`src/rtl/mmc_cmd_ctrl_pkg.sv`:
```
// Shared encodings, frame lengths, FSM state type and the CRC7 step function
// for the MMC command-line controller.
package mmc_cmd_ctrl_pkg;

  localparam logic [1:0] RSP_NONE  = 2'b00;
  localparam logic [1:0] RSP_SHORT = 2'b01;
  localparam logic [1:0] RSP_LONG  = 2'b10;
  localparam logic [1:0] RSP_R3    = 2'b11;

  localparam logic [6:0] CRC7_POLY = 7'h09;

  localparam int unsigned FRAME_CMD_LEN  = 48;
  localparam int unsigned FRAME_LONG_LEN = 136;

  typedef enum logic [2:0] {
    ST_IDLE       = 3'd0,
    ST_TX         = 3'd1,
    ST_WAIT_START = 3'd2,
    ST_RX         = 3'd3,
    ST_GAP        = 3'd4,
    ST_DONE       = 3'd5
  } state_e;

  // One serial step of x^7+x^3+1, MSB-first data.
  function automatic logic [6:0] crc7_step(input logic [6:0] crc, input logic din);
    logic fb;
    fb = din ^ crc[6];
    crc7_step = {crc[5:0], 1'b0} ^ (fb ? CRC7_POLY : 7'h00);
  endfunction

endpackage

```
`src/rtl/mmc_crc7.sv`:
```
// Serial CRC7 accumulator with synchronous clear and per-bit enable.
module mmc_crc7
  import mmc_cmd_ctrl_pkg::*;
(
  input  logic       clk,
  input  logic       rst_n,
  input  logic       clr,
  input  logic       en,
  input  logic       din,
  output logic [6:0] crc
);

  logic [6:0] crc_q, crc_d;

  // Clear has priority over accumulating a new bit.
  always_comb begin
    if (clr) begin
      crc_d = 7'h00;
    end else if (en) begin
      crc_d = crc7_step(crc_q, din);
    end else begin
      crc_d = crc_q;
    end
  end

  // CRC register.
  always_ff @(posedge clk or negedge rst_n) begin
    if (!rst_n) begin
      crc_q <= 7'h00;
    end else begin
      crc_q <= crc_d;
    end
  end

  assign crc = crc_q;

endmodule

```
`src/rtl/mmc_cmd_ctrl.sv`:
```
// MMC CMD-line controller: card clock divider, 48-bit command serialiser,
// response capture with CRC7 and timeout checking, and the NCC idle gap.
module mmc_cmd_ctrl
  import mmc_cmd_ctrl_pkg::*;
#(
  parameter int unsigned CLK_DIV     = 2,
  parameter int unsigned RSP_TIMEOUT = 64,
  parameter int unsigned NCC         = 8
) (
  input  logic         clk,
  input  logic         rst_n,
  input  logic         cmd_valid,
  output logic         cmd_ready,
  input  logic [5:0]   cmd_index,
  input  logic [31:0]  cmd_arg,
  input  logic [1:0]   rsp_type,
  output logic         rsp_valid,
  output logic [127:0] rsp_data,
  output logic         rsp_crc_err,
  output logic         rsp_timeout,
  output logic         mmc_clk,
  output logic         mmc_cmd_tx,
  output logic         mmc_cmd_oe,
  input  logic         mmc_cmd_rx
);

  state_e        state_q, state_d;
  logic [15:0]   div_cnt_q, div_cnt_d;
  logic          mmc_clk_q, mmc_clk_d;
  logic [7:0]    bit_cnt_q, bit_cnt_d;
  logic [15:0]   wait_cnt_q, wait_cnt_d;
  logic [15:0]   gap_cnt_q, gap_cnt_d;
  logic [39:0]   tx_sh_q, tx_sh_d;
  logic [127:0]  rx_sh_q, rx_sh_d;
  logic [1:0]    rsp_type_q, rsp_type_d;
  logic          timeout_seen_q, timeout_seen_d;
  logic          cmd_ready_q, cmd_ready_d;
  logic          rsp_valid_q, rsp_valid_d;
  logic [127:0]  rsp_data_q, rsp_data_d;
  logic          rsp_crc_err_q, rsp_crc_err_d;
  logic          rsp_timeout_q, rsp_timeout_d;
  logic          mmc_cmd_tx_q, mmc_cmd_tx_d;
  logic          mmc_cmd_oe_q, mmc_cmd_oe_d;

  logic          tick_s, fall_s, rise_s;
  logic          tx_crc_clr_s, tx_crc_en_s, tx_crc_bit_s;
  logic          rx_crc_clr_s, rx_crc_en_s;
  logic [6:0]    tx_crc_s, rx_crc_s;
  logic          rx_long_s, rx_last_s, rx_crc_win_s;
  logic [7:0]    rx_len_m1_s;

  assign tick_s      = (div_cnt_q == 16'(CLK_DIV - 1));
  assign fall_s      = tick_s & mmc_clk_q;
  assign rise_s      = tick_s & ~mmc_clk_q;
  assign rx_long_s   = (rsp_type_q == RSP_LONG);
  assign rx_len_m1_s = rx_long_s ? 8'(FRAME_LONG_LEN - 1) : 8'(FRAME_CMD_LEN - 1);
  assign rx_last_s   = (bit_cnt_q == rx_len_m1_s);
  // Short CRC covers received bits 47..8; long CRC skips the 8-bit header.
  assign rx_crc_win_s = rx_long_s ? ((bit_cnt_q >= 8'd8) && (bit_cnt_q <= 8'd127))
                                  : (bit_cnt_q <= 8'd39);

  mmc_crc7 u_tx_crc (
    .clk   (clk),
    .rst_n (rst_n),
    .clr   (tx_crc_clr_s),
    .en    (tx_crc_en_s),
    .din   (tx_crc_bit_s),
    .crc   (tx_crc_s)
  );

  mmc_crc7 u_rx_crc (
    .clk   (clk),
    .rst_n (rst_n),
    .clr   (rx_crc_clr_s),
    .en    (rx_crc_en_s),
    .din   (mmc_cmd_rx),
    .crc   (rx_crc_s)
  );

  // Free-running card clock divider.
  always_comb begin
    if (tick_s) begin
      div_cnt_d = 16'd0;
      mmc_clk_d = ~mmc_clk_q;
    end else begin
      div_cnt_d = div_cnt_q + 16'd1;
      mmc_clk_d = mmc_clk_q;
    end
  end

  // Transaction FSM next-state and output computation.
  always_comb begin
    state_d        = state_q;
    bit_cnt_d      = bit_cnt_q;
    wait_cnt_d     = wait_cnt_q;
    gap_cnt_d      = gap_cnt_q;
    tx_sh_d        = tx_sh_q;
    rx_sh_d        = rx_sh_q;
    rsp_type_d     = rsp_type_q;
    timeout_seen_d = timeout_seen_q;
    cmd_ready_d    = cmd_ready_q;
    rsp_valid_d    = 1'b0;
    rsp_data_d     = rsp_data_q;
    rsp_crc_err_d  = rsp_crc_err_q;
    rsp_timeout_d  = rsp_timeout_q;
    mmc_cmd_tx_d   = mmc_cmd_tx_q;
    mmc_cmd_oe_d   = mmc_cmd_oe_q;
    tx_crc_clr_s   = 1'b0;
    tx_crc_en_s    = 1'b0;
    tx_crc_bit_s   = 1'b0;
    rx_crc_clr_s   = 1'b0;
    rx_crc_en_s    = 1'b0;

    case (state_q)
      ST_IDLE: begin
        if (cmd_valid && cmd_ready_q) begin
          tx_sh_d        = {2'b01, cmd_index, cmd_arg};
          rsp_type_d     = rsp_type;
          rx_sh_d        = 128'd0;
          bit_cnt_d      = 8'd0;
          timeout_seen_d = 1'b0;
          tx_crc_clr_s   = 1'b1;
          rx_crc_clr_s   = 1'b1;
          cmd_ready_d    = 1'b0;
          state_d        = ST_TX;
        end else begin
          cmd_ready_d    = 1'b1;
        end
      end

      ST_TX: begin
        if (fall_s) begin
          if (bit_cnt_q < 8'd40) begin
            mmc_cmd_tx_d = tx_sh_q[39];
            mmc_cmd_oe_d = 1'b1;
            tx_sh_d      = {tx_sh_q[38:0], 1'b0};
            tx_crc_en_s  = 1'b1;
            tx_crc_bit_s = tx_sh_q[39];
            bit_cnt_d    = bit_cnt_q + 8'd1;
          end else if (bit_cnt_q < 8'd47) begin
            // bit_cnt 40..46 maps onto CRC bits 6..0
            mmc_cmd_tx_d = tx_crc_s[3'd6 - bit_cnt_q[2:0]];
            mmc_cmd_oe_d = 1'b1;
            bit_cnt_d    = bit_cnt_q + 8'd1;
          end else if (bit_cnt_q == 8'd47) begin
            mmc_cmd_tx_d = 1'b1;
            mmc_cmd_oe_d = 1'b1;
            bit_cnt_d    = bit_cnt_q + 8'd1;
          end else begin
            mmc_cmd_tx_d = 1'b1;
            mmc_cmd_oe_d = 1'b0;
            bit_cnt_d    = 8'd0;
            wait_cnt_d   = 16'd0;
            gap_cnt_d    = 16'd0;
            state_d      = (rsp_type_q == RSP_NONE) ? ST_GAP : ST_WAIT_START;
          end
        end else begin
          state_d = ST_TX;
        end
      end

      ST_WAIT_START: begin
        if (rise_s) begin
          if (!mmc_cmd_rx) begin
            rx_sh_d     = {rx_sh_q[126:0], 1'b0};
            rx_crc_en_s = rx_crc_win_s;
            bit_cnt_d   = 8'd1;
            state_d     = ST_RX;
          end else if (wait_cnt_q == 16'(RSP_TIMEOUT - 1)) begin
            timeout_seen_d = 1'b1;
            gap_cnt_d      = 16'd0;
            state_d        = ST_GAP;
          end else begin
            wait_cnt_d = wait_cnt_q + 16'd1;
          end
        end else begin
          state_d = ST_WAIT_START;
        end
      end

      ST_RX: begin
        if (rise_s) begin
          rx_sh_d     = {rx_sh_q[126:0], mmc_cmd_rx};
          rx_crc_en_s = rx_crc_win_s;
          bit_cnt_d   = bit_cnt_q + 8'd1;
          if (rx_last_s) begin
            gap_cnt_d = 16'd0;
            state_d   = ST_GAP;
          end else begin
            state_d   = ST_RX;
          end
        end else begin
          state_d = ST_RX;
        end
      end

      ST_GAP: begin
        if (rise_s) begin
          if (gap_cnt_q == 16'(NCC - 1)) begin
            rsp_valid_d   = 1'b1;
            rsp_timeout_d = timeout_seen_q;
            state_d       = ST_DONE;
            if (timeout_seen_q || (rsp_type_q == RSP_NONE)) begin
              rsp_data_d    = 128'd0;
              rsp_crc_err_d = 1'b0;
            end else if (rx_long_s) begin
              rsp_data_d    = rx_sh_q;
              rsp_crc_err_d = (rx_crc_s != rx_sh_q[7:1]);
            end else begin
              rsp_data_d    = {90'd0, rx_sh_q[45:8]};
              rsp_crc_err_d = (rsp_type_q == RSP_SHORT) && (rx_crc_s != rx_sh_q[7:1]);
            end
          end else begin
            gap_cnt_d = gap_cnt_q + 16'd1;
          end
        end else begin
          state_d = ST_GAP;
        end
      end

      ST_DONE: begin
        cmd_ready_d = 1'b1;
        state_d     = ST_IDLE;
      end

      default: begin
        mmc_cmd_oe_d = 1'b0;
        mmc_cmd_tx_d = 1'b1;
        cmd_ready_d  = 1'b1;
        state_d      = ST_IDLE;
      end
    endcase
  end

  // State and registered outputs.
  always_ff @(posedge clk or negedge rst_n) begin
    if (!rst_n) begin
      state_q        <= ST_IDLE;
      div_cnt_q      <= 16'd0;
      mmc_clk_q      <= 1'b0;
      bit_cnt_q      <= 8'd0;
      wait_cnt_q     <= 16'd0;
      gap_cnt_q      <= 16'd0;
      tx_sh_q        <= 40'd0;
      rx_sh_q        <= 128'd0;
      rsp_type_q     <= RSP_NONE;
      timeout_seen_q <= 1'b0;
      cmd_ready_q    <= 1'b1;
      rsp_valid_q    <= 1'b0;
      rsp_data_q     <= 128'd0;
      rsp_crc_err_q  <= 1'b0;
      rsp_timeout_q  <= 1'b0;
      mmc_cmd_tx_q   <= 1'b1;
      mmc_cmd_oe_q   <= 1'b0;
    end else begin
      state_q        <= state_d;
      div_cnt_q      <= div_cnt_d;
      mmc_clk_q      <= mmc_clk_d;
      bit_cnt_q      <= bit_cnt_d;
      wait_cnt_q     <= wait_cnt_d;
      gap_cnt_q      <= gap_cnt_d;
      tx_sh_q        <= tx_sh_d;
      rx_sh_q        <= rx_sh_d;
      rsp_type_q     <= rsp_type_d;
      timeout_seen_q <= timeout_seen_d;
      cmd_ready_q    <= cmd_ready_d;
      rsp_valid_q    <= rsp_valid_d;
      rsp_data_q     <= rsp_data_d;
      rsp_crc_err_q  <= rsp_crc_err_d;
      rsp_timeout_q  <= rsp_timeout_d;
      mmc_cmd_tx_q   <= mmc_cmd_tx_d;
      mmc_cmd_oe_q   <= mmc_cmd_oe_d;
    end
  end

  assign cmd_ready   = cmd_ready_q;
  assign rsp_valid   = rsp_valid_q;
  assign rsp_data    = rsp_data_q;
  assign rsp_crc_err = rsp_crc_err_q;
  assign rsp_timeout = rsp_timeout_q;
  assign mmc_clk     = mmc_clk_q;
  assign mmc_cmd_tx  = mmc_cmd_tx_q;
  assign mmc_cmd_oe  = mmc_cmd_oe_q;

endmodule

```
`config.mk`:
```
export PLATFORM = ihp-sg13g2
export DESIGN_NAME = mmc_cmd_ctrl
export DESIGN_NICKNAME = d
export VERILOG_FILES = /design/src/rtl/mmc_cmd_ctrl_pkg.sv /design/src/rtl/mmc_crc7.sv /design/src/rtl/mmc_cmd_ctrl.sv
export SDC_FILE = /design/constraint.sdc
export NUM_CORES = 1
export LEC_CHECK = 0
export ABC_CLOCK_PERIOD_IN_PS = 3100
export BUFFER_PORTS_ARGS = -buffer_cell sg13g2_buf_2
export CORE_UTILIZATION = 38
export CTS_CLUSTER_SIZE = 7
export DETAILED_ROUTE_END_ITERATION = 6
export PLACE_DENSITY = 0.56
export SLEW_MARGIN = 10
export SYNTH_ARGS = -nofsm -noshare
export SYNTH_HDL_FRONTEND = slang
export SYNTH_SLANG_ARGS = --single-unit
```
`constraint.sdc`:
```
create_clock -name clk -period 3.1 [get_ports clk]
set_input_delay 0.155 -clock clk [delete_from_list [all_inputs] [get_ports clk]]
set_output_delay 0.155 -clock clk [all_outputs]
set_load 0.005 [all_outputs]
```
`ihp-sg13g2_excerpts/config.mk`:
```
# Excerpt of ihp-sg13g2/config.mk
# The design's config.mk overrides what is set with ?=.
export DONT_USE_CELLS += \
sg13g2_lgcp_1 \
sg13g2_sighold \
sg13g2_slgcp_1 \
sg13g2_dfrbp_2
export CORE_MARGIN ?= 17.5
export PLACE_DENSITY ?= 0.65
export MIN_ROUTING_LAYER    ?= Metal2
export MAX_ROUTING_LAYER    ?= Metal5
```
`ihp-sg13g2_excerpts/tech.lef`:
```
# Excerpt of ihp-sg13g2/lef/sg13g2_tech.lef
LAYER Metal2
  TYPE ROUTING ;
  DIRECTION VERTICAL ;
  PITCH 0.48 ;
  WIDTH 0.20 ;
END Metal2
LAYER Metal3
  TYPE ROUTING ;
  DIRECTION HORIZONTAL ;
  PITCH 0.42 ;
  WIDTH 0.20 ;
END Metal3
LAYER Metal4
  TYPE ROUTING ;
  DIRECTION VERTICAL ;
  PITCH 0.48 ;
  WIDTH 0.20 ;
END Metal4
LAYER Metal5
  TYPE ROUTING ;
  DIRECTION HORIZONTAL ;
  PITCH 0.42 ;
  WIDTH 0.20 ;
END Metal5
# Excerpt of ihp-sg13g2/lef/sg13g2_stdcell.lef
SITE CoreSite
  CLASS CORE ;
  SIZE 0.48 BY 3.78 ;
END CoreSite
```
`ihp-sg13g2_excerpts/setRC.tcl`:
```
# Excerpt of ihp-sg13g2/setRC.tcl
# Resistance in kohm and capacitance in pF, per um of wire. Final timing uses extracted values instead.
set_layer_rc -layer Metal2 -resistance 2.53519E-03 -capacitance 1.69121E-04
set_layer_rc -layer Metal3 -resistance 1.54329E-03 -capacitance 1.82832E-04
set_layer_rc -layer Metal4 -resistance 6.31424E-04 -capacitance 1.66454E-04
set_layer_rc -layer Metal5 -resistance 6.84051E-04 -capacitance 8.57431E-05
set_wire_rc -signal -resistance 2.07259E-03 -capacitance 1.73072E-04
set_wire_rc -clock -resistance 2.48603E-03 -capacitance 1.44812E-04
```
`ihp-sg13g2_excerpts/cells.lib`:
```
/* Excerpt of the cell library that the flow read, with its values unchanged. It holds, for a
   selection of cell families, the type with the most instances after synthesis. Some cells of the
   worst setup path after synthesis are included. Delay tables are given for some arcs of that path,
   cut to the rows and columns near its slews and loads. Everything else is left out. */
/* ihp-sg13g2/lib/sg13g2_stdcell_typ_1p20V_25C.lib */
library (sg13g2_stdcell_typ_1p20V_25C) {
  delay_model : table_lookup;
  capacitive_load_unit (1,pf);
  leakage_power_unit : "1pW";
  time_unit : "1ns";
  voltage_unit : "1V";
  nom_temperature : 25;
  nom_voltage : 1.2;
  operating_conditions (sg13g2_stdcell_typ_1p20V_25C) {
    process : 1;
    temperature : 25;
    voltage : 1.2;
  }
  lu_table_template (TIMING_DELAY_7x7ds1) {
    variable_1 : input_net_transition;
    variable_2 : total_output_net_capacitance;
  }
  cell (sg13g2_a21oi_1) {
    area : 9.072;
    pin (Y) {
      direction : "output";
      function : "!((A1*A2)+B1)";
      timing () {
        related_pin : "A2";
        timing_sense : negative_unate;
        timing_type : combinational;
        cell_rise (TIMING_DELAY_7x7ds1) {
          index_1 ("0.0186, 0.0966, 0.174");
          index_2 ("0.001, 0.0234, 0.039");
          values ( \
            "0.0549455, 0.186451, 0.276798", \
            "0.0831245, 0.219637, 0.310125", \
            "0.100136, 0.247476, 0.338835" \
          );
        }
      }
    }
    pin (A1) {
      direction : "input";
      capacitance : 0.00301392;
    }
    pin (A2) {
      direction : "input";
      capacitance : 0.00304949;
    }
    pin (B1) {
      direction : "input";
      capacitance : 0.00287829;
    }
  }
  cell (sg13g2_buf_2) {
    area : 9.072;
    pin (X) {
      direction : "output";
      function : "A";
      timing () {
        related_pin : "A";
        timing_sense : positive_unate;
        timing_type : combinational;
        cell_fall (TIMING_DELAY_7x7ds1) {
          index_1 ("0.0186, 0.0966");
          index_2 ("0.001, 0.0468, 0.078");
          values ( \
            "0.0610477, 0.122568, 0.157706", \
            "0.0973287, 0.160149, 0.195372" \
          );
        }
      }
    }
    pin (A) {
      direction : "input";
      capacitance : 0.00261926;
    }
  }
  cell (sg13g2_dfrbpq_1) {
    area : 48.9888;
    cell_leakage_power : 510.516;
    pin (Q) {
      direction : "output";
      function : "IQ";
    }
    pin (CLK) {
      direction : "input";
      capacitance : 0.00276968;
    }
    pin (D) {
      direction : "input";
      capacitance : 0.00141962;
    }
    pin (RESET_B) {
      direction : "input";
      capacitance : 0.00508666;
    }
    ff (IQ,IQN) {
      clear : "RESET_B'";
      clocked_on : "CLK";
      next_state : "D";
    }
  }
  cell (sg13g2_inv_1) {
    area : 5.4432;
    cell_leakage_power : 63.0032;
    pin (Y) {
      direction : "output";
      function : "!(A)";
    }
    pin (A) {
      direction : "input";
      capacitance : 0.00286745;
    }
  }
  cell (sg13g2_nand2_1) {
    area : 7.2576;
    cell_leakage_power : 81.2456;
    pin (Y) {
      direction : "output";
      function : "!(A*B)";
    }
    pin (A) {
      direction : "input";
      capacitance : 0.00288593;
    }
    pin (B) {
      direction : "input";
      capacitance : 0.00297812;
    }
  }
  cell (sg13g2_nand4_1) {
    area : 10.8864;
    pin (Y) {
      direction : "output";
      function : "!(A*B*C*D)";
      timing () {
        related_pin : "D";
        timing_sense : negative_unate;
        timing_type : combinational;
        cell_fall (TIMING_DELAY_7x7ds1) {
          index_1 ("0.0966, 0.174");
          index_2 ("0.001, 0.0234");
          values ( \
            "0.108794, 0.289985", \
            "0.1265, 0.313436" \
          );
        }
      }
    }
    pin (A) {
      direction : "input";
      capacitance : 0.00287103;
    }
    pin (B) {
      direction : "input";
      capacitance : 0.00301034;
    }
    pin (C) {
      direction : "input";
      capacitance : 0.00302907;
    }
    pin (D) {
      direction : "input";
      capacitance : 0.00299934;
    }
  }
  cell (sg13g2_nor4_2) {
    area : 21.7728;
    pin (Y) {
      direction : "output";
      function : "!(A+B+C+D)";
      timing () {
        related_pin : "B";
        timing_sense : negative_unate;
        timing_type : combinational;
        cell_rise (TIMING_DELAY_7x7ds1) {
          index_1 ("0.0186, 0.0966");
          index_2 ("0.001, 0.0468, 0.078");
          values ( \
            "0.106402, 0.381209, 0.565723", \
            "0.131772, 0.407908, 0.592791" \
          );
        }
      }
    }
    pin (A) {
      direction : "input";
      capacitance : 0.00575888;
    }
    pin (B) {
      direction : "input";
      capacitance : 0.00571716;
    }
    pin (C) {
      direction : "input";
      capacitance : 0.00567206;
    }
    pin (D) {
      direction : "input";
      capacitance : 0.00553397;
    }
  }
  cell (sg13g2_o21ai_1) {
    area : 9.072;
    cell_leakage_power : 126.64;
    pin (Y) {
      direction : "output";
      function : "!((A1+A2)*B1)";
    }
    pin (A1) {
      direction : "input";
      capacitance : 0.00337155;
    }
    pin (A2) {
      direction : "input";
      capacitance : 0.0033406;
    }
    pin (B1) {
      direction : "input";
      capacitance : 0.00320963;
    }
  }
  cell (sg13g2_or3_1) {
    area : 12.7008;
    pin (X) {
      direction : "output";
      function : "(A+B+C)";
      timing () {
        related_pin : "C";
        timing_sense : positive_unate;
        timing_type : combinational;
        cell_fall (TIMING_DELAY_7x7ds1) {
          index_1 ("0.0186, 0.0966, 0.174");
          index_2 ("0.001, 0.0234");
          values ( \
            "0.11264, 0.18736", \
            "0.141305, 0.216676", \
            "0.164365, 0.241043" \
          );
        }
      }
    }
    pin (A) {
      direction : "input";
      capacitance : 0.00259423;
    }
    pin (B) {
      direction : "input";
      capacitance : 0.00252763;
    }
    pin (C) {
      direction : "input";
      capacitance : 0.00240308;
    }
  }
}
```
**Word level (Yosys, flattened, before mapping)**

Index checks and enable logic that the tools add are counted.

- Output and inout port bits: 135
- Register bits after elaboration: 379
- Bits of input ports: 44
- Word-level logic and storage cells: 191

- Magnitude comparators: 6
- Add/subtract/negate cells: 5
- Muxes and demuxes: 94
- Reduce and logical (&&, ||, !) cells: 26
- Bitwise logic cells: 8
- Equal/unequal tests: 33

Operator list:

| operator | number |
|---|---|
| two-way mux 128 bit | 6 |
| case mux 128 bit (3 select lines) | 1 |
| two-way mux 16 bit | 15 |
| two-way mux 40 bit | 3 |
| case mux 40 bit (2 select lines) | 1 |
| two-way mux 8 bit | 9 |
| case mux 16 bit (4 select lines) | 1 |
| adder 16 x 1 -> 16 bit, second input constant | 3 |
| two-way mux 3 bit | 13 |
| case mux 16 bit (2 select lines) | 1 |
| case mux 8 bit (4 select lines) | 1 |
| two-way mux 1 bit | 30 |
| != test 2 bit, second input constant | 15 |
| two-way mux 7 bit | 4 |
| == test 16 x 1 -> 1 bit, second input constant | 1 |
| == test 16 x 3 -> 1 bit, second input constant | 1 |
| == test 16 x 6 -> 1 bit, second input constant | 1 |
| less-than comparator 8 x 6 -> 1 bit, second input constant | 2 |
| case mux 3 bit (5 select lines) | 1 |
| XOR 7 bit | 2 |
| != test 3 bit, second input constant | 4 |
| AND reduction 12 bit | 1 |
| AND reduction 6 bit | 2 |
| case mux 1 bit (2 select lines) | 5 |
| other kinds (34) | 49 |

**Logic depth before layout (Yosys ltp)**

- Depth after elaboration: 9
- Gate-level depth with buffers: 12
- Gate-level depth less buffers: 7

**Cells and area by module**

A second synthesis with hierarchy kept.

- Cells, all modules: 1901
- Area, all modules: 32737.0 um^2

Modules (own cells, without submodules):

| module | instances | cells an instance | seq. area each (um^2) | area each (um^2) |
|---|---|---|---|---|
| mmc_cmd_ctrl | 1 | 1833 | 17880.9 | 31575.8 |
| mmc_crc7 | 2 | 34 | 342.9 | 580.6 |

**Worst setup path before layout**

OpenSTA, ideal clock, no wires.

- Path kind: register to register
- Start: register div_cnt_q[13]
- End: register gap_cnt_q[11]
- Cell stages (with the launch flop): 11
- Period minus slack after synthesis: 1.566 ns
- Required time: 2.974 ns
- Setup time: 0.126 ns
- Path buffers: 3
- Data arrival time: 1.440 ns
- Slack: 1.534 ns
- Path through: dfrbpq_1 > nor4_2 > nand4_1 > nor2_1 > buf_2 > a221oi_1 > buf_2 > or4_1 > buf_2 > or3_1 > a21oi_1

- Longest elaborated chain between the ends: 4
- Elaborated cells between the ends (all ways): 8
- Those cells by class: 5 x eq/ne; 2 x bitwise; 1 x reduce/logical

RTL lines:

| item | line | text |
|---|---|---|
| from (decl) | mmc_cmd_ctrl.sv:28 | `logic [15:0] div_cnt_q, div_cnt_d;` |
| from (signal assigned) | mmc_cmd_ctrl.sv:257 | `div_cnt_q <= div_cnt_d;` |
| == test 16 x 1 -> 1 bit * | mmc_cmd_ctrl.sv:52 | `assign tick_s = (div_cnt_q == 16'(CLK_DIV - 1));` |
| bitwise AND 1 bit (on tied branches) | mmc_cmd_ctrl.sv:54, mmc_cmd_ctrl.sv:53 |  |
| != test 2 bit (no line) | -- |  |
| AND reduction 12 bit (no line) * | -- |  |
| to (signal assigned) | mmc_cmd_ctrl.sv:261 | `gap_cnt_q <= gap_cnt_d;` |
| to (decl) | mmc_cmd_ctrl.sv:32 | `logic [15:0] gap_cnt_q, gap_cnt_d;` |

Every way passes the cells marked *; elsewhere a longest branch is shown, timed or not.
A chain may end at the register's enable or synchronous reset.

**Worst setup path after layout**

- Start: register div_cnt_q[13]
- End: register rsp_data_q[23] (netlist: rsp_data[23])

- Longest elaborated chain between the ends: 3

RTL lines:

| item | line | text |
|---|---|---|
| == test 16 x 1 -> 1 bit | mmc_cmd_ctrl.sv:52 |  |
| bitwise AND 1 bit | mmc_cmd_ctrl.sv:54 | `assign rise_s = tick_s & ~mmc_clk_q;` |
| AND reduction 3 bit (no line) | -- |  |
| to (signal assigned) | mmc_cmd_ctrl.sv:268 | `rsp_data_q <= rsp_data_d;` |
| to (decl) | mmc_cmd_ctrl.sv:39 | `logic [127:0] rsp_data_q, rsp_data_d;` |

Every way passes these cells.

**The excerpt's cells in the synthesized netlist**

Cells by type:

| cell | number | area of all instances (um^2) |
|---|---|---|
| dfrbpq_1 | 379 | 18566.8 |
| nand2_1 | 339 | 2460.3 |
| o21ai_1 | 310 | 2812.3 |
| inv_1 | 120 | 653.2 |
| a21oi_1 | 57 | 517.1 |
| buf_2 | 44 | 399.2 |
| nand4_1 | 16 | 174.2 |
| nor4_2 | 3 | 65.3 |
| or3_1 | 3 | 38.1 |
| other types (24) | 639 | 6327.0 |
| total | 1910 | 32013.5 |

**Worst setup path after synthesis, arc by arc**

OpenSTA, ideal clock, no wires.

- Path kind: register to register
- Clock arrival at the launching flip-flop: 0.0000 ns

Arc by arc:

| cell | pins | transitions | input slew (ns) | output load (pF) | arc delay (ns) |
|---|---|---|---|---|---|
| dfrbpq_1 | CLK -> Q | rise -> fall | 0.0000 | 0.0172 | 0.1848 |
| nor4_2 | B -> Y | fall -> rise | 0.0608 | 0.0057 | 0.1482 |
| nand4_1 | D -> Y | rise -> fall | 0.1129 | 0.0142 | 0.2203 |
| nor2_1 | B -> Y | fall -> rise | 0.1940 | 0.0027 | 0.0856 |
| buf_2 | A -> X | rise -> rise | 0.0714 | 0.0328 | 0.1306 |
| a221oi_1 | B2 -> Y | rise -> fall | 0.0778 | 0.0026 | 0.0798 |
| buf_2 | A -> X | fall -> fall | 0.0817 | 0.0196 | 0.1158 |
| or4_1 | A -> X | fall -> fall | 0.0443 | 0.0026 | 0.2011 |
| buf_2 | A -> X | fall -> fall | 0.0411 | 0.0118 | 0.0861 |
| or3_1 | C -> X | fall -> fall | 0.0320 | 0.0030 | 0.1243 |
| a21oi_1 | A2 -> Y | fall -> rise | 0.0344 | 0.0014 | 0.0631 |

- Data arrival time: 1.4397 ns
- Required time: 2.9737 ns
- Slack: 1.5340 ns

==> metrics <==
status finished, final reports clean; Post-CTS Setup Inserts 0; first-pass GRT wire length 95000 um; P_sw 3.20 mW; die width 325 um; Hold Buf Count CTS 0; FF-to-FF setup slack 840 ps; Vias 13900; Root Driver buf_16; total CTS buffers 64; Sw Ratio 22.7%; Ant. Diodes 0; pins over their fanout limit 0; worst rel slew slack 77.0%; most frequent cells in the layout 379 x dfrbpq_1, 339 x nand2_1, 310 x o21ai_1; n_taps 0; power consumption 14.1 mW; worst-margin pin slew 577 ps; placed instance count 2193; RSZ-0062 raised after global routing false; Setup CP Type flop to flop; Fillers 4949; clock latency on the worst-skew pair 280 ps; post-synth cell types 33; Nets 2303; Clk network pwr share 32.5%; initial antenna violation count 0; Layout Skew 6.09 ps; Max Fanout on Critical Path 8; Tmin final 2260 ps; largest net degree at the start of global routing 9; instance area after placement 34300 um2; gr usage total 7.30%; DRC viols 0; Post-Syn Area 32000 um2; crit path DAT 2430 ps; crit-path cells nor4_2, nand4_1, nor3_2, nand4_1, buf_2, buf_1, buf_1, a21o_1; Min-Delay Path Class primary input to flop; Bufs and invs on worst path 3; WL/cell 26.5 um; final instance area 37300 um2; vias in the first global route 14400; FF+latch count, synth 379; dpl hpwl 45000 um; Final setup violation count 0; fin crit share 73.0%; VDD IR-drop max 0.00589 V; IO Pins 179; Power Dens Cells 378 nW/um2; Port Buffers 178; Initial DRC Count 504; Critical Path RT 3270 ps; CTS tree built; share of cells above drive strength 1 11.3%; worst stage delay on the critical path 550 ps; combinational power share 15.7%; chip height 325 um; most common cell after layout, fill and taps aside dfrbpq_1; Layout Cells excl Fill 2260; total global routing overflow 0; mean area per synthesized cell 16.8 um2; initial core utilization 38.4%; max_cap viols 0; Synth Warn # 1; Final Hold Fails 0; post-route ant nets 0; TritonRoute pass-1 iters 5; Net Count, Synth 1954; H-tree levels 3; Core Region 83300 um2; Setup TNS Final 0 ps; Slowest-stage cell, CP nand4_1; clk sinks 379; final WL 59800 um; static leakage 3080 nW; post-synthesis sequential area ratio 58.0%; clk buf depth 3; Hold WS 56.4 ps; Reg power frac 51.8%; cells resized by post-CTS repair 0; CP startpoint kind flop; die footprint 106000 um2; Max Freq 0.442 GHz; CP Capture Type flop; Clk pin slew, worst setup/hold paths 20 ps; Cell Rows 76; CP delay by family, top simple AND/OR/NAND/NOR gates; Synth Instances 1910; cell internal pwr 10.9 mW; RePlAce Congestion 0.501; vias per std cell 6.13; Area Growth Syn to Fin 16.5%; Pins Over Slew Limit 0
cell usage after synthesis:
master / number / area share [%]
buf_2: 44 / 1.2
and3_1: 8 / 0.32
buf_1: 114 / 2.6
a221oi_1: 5 / 0.23
nor3_2: 1 / 0.051
and2_1: 51 / 1.4
nand3b_1: 9 / 0.36
buf_4: 2 / 0.091
dfrbpq_1: 379 / 58
a22oi_1: 42 / 1.4
nor2b_1: 43 / 1.2
or4_1: 3 / 0.14
inv_1: 120 / 2.0
or2_1: 1 / 0.028
or3_1: 3 / 0.12
nor3_1: 53 / 1.5
nand2b_1: 17 / 0.48
mux2_1: 10 / 0.57
o21ai_1: 310 / 8.8
a21o_1: 45 / 1.8
nor4_1: 24 / 0.82
nand2_1: 339 / 7.7
and4_1: 4 / 0.18
buf_8: 1 / 0.074
mux4_1: 1 / 0.12
a21oi_2: 1 / 0.045
nor2_1: 41 / 0.93
nor4_2: 3 / 0.20
a21oi_1: 57 / 1.6
xor2_1: 11 / 0.50
nand3_1: 118 / 3.3
nand4_1: 16 / 0.54
xnor2_1: 34 / 1.5
sequential cells by signal (all words and copies together), names as in the netlist:
register and flops:
rsp_type_q 2, wait_cnt_q 16, mmc_cmd_tx 1, rsp_crc_err 1, mmc_clk 1, u_rx_crc.crc 7
timeout_seen_q 1, u_tx_crc.crc 7, bit_cnt_q 8, cmd_ready 1, tx_sh_q 40, rx_sh_q 128
div_cnt_q 16, state_q 3, mmc_cmd_oe 1, rsp_valid 1, rsp_timeout 1, gap_cnt_q 16
rsp_data 128
cell families (layout without fill, tap and decap cells):
kind of cell    count (synthesis)  after routing  share of synthesized area (%)
compound gates                460            460                           13.9
xor+xnor                       45             45                           2.04
buf+inv                       281            631                           6.04
flops                         379            379                           58.0
mux                            11             11                          0.686
simple gates                  734            734                           19.4
worst paths after layout:
path,start,end,cells past startpoint
worst max-delay path,div_cnt_q[13],rsp_data[23],8
worst min-delay path,cmd_arg[0],tx_sh_q[0],3
max in group asynchronous,rst_n,rsp_data[127],5
worst min register to register,tx_sh_q[35],tx_sh_q[35],2
worst max register to register,div_cnt_q[13],rsp_data[23],8
min in group asynchronous,rst_n,rx_sh_q[24],1
through the flow:
| step | util, % | setup WS, ps |
|---|---|---|
| after floorplan | - | 1530 |
| after global placement | 41.2 | 869 |
| after detailed placement | 41.2 | 770 |
| after CTS | 44.8 | 759 |
| after global routing | 44.8 | 592 |
| final | 44.8 | 836 |
cell type report:
class,count,area [um2],area share [%]
Timing Repair Buffer,444,3570,9.57
Clock buffer,66,2990,8.03
Inverter,120,653,1.75
Clock inverter,1,5.44,0.0146
Multi-Input combinational cell,1250,11500,30.9
Sequential cell,379,18600,49.8
layer usage:
metal   vias up  track usage [%]  wire (um)
Metal4        2                0        625
Metal5        -                0          7
Metal2     6302             17.2      30800
Metal3      127             12.4      28400
Metal1     7434                -          -
power by group through the flow:
stage	Clock, mW	Sequential [mW]	Combinational [mW]
global placement	0	7.35	2.18
finish	4.59	7.31	2.22
floorplan	0	7.28	1.61
global route	4.83	7.34	2.52
detailed placement	0	7.36	2.22
CTS	4.65	7.31	2.23
worst register-to-register path, delay by kind of cell, from the launching register on:
| kind | cells | stage delay, ps |
|---|---|---|
| compound gates | 1 | 120 |
| simple gates | 4 | 1300 |
| buf+inv | 3 | 530 |
| flops | 1 | 210 |
No activity file was read; power rests on OpenSTA's default activity.
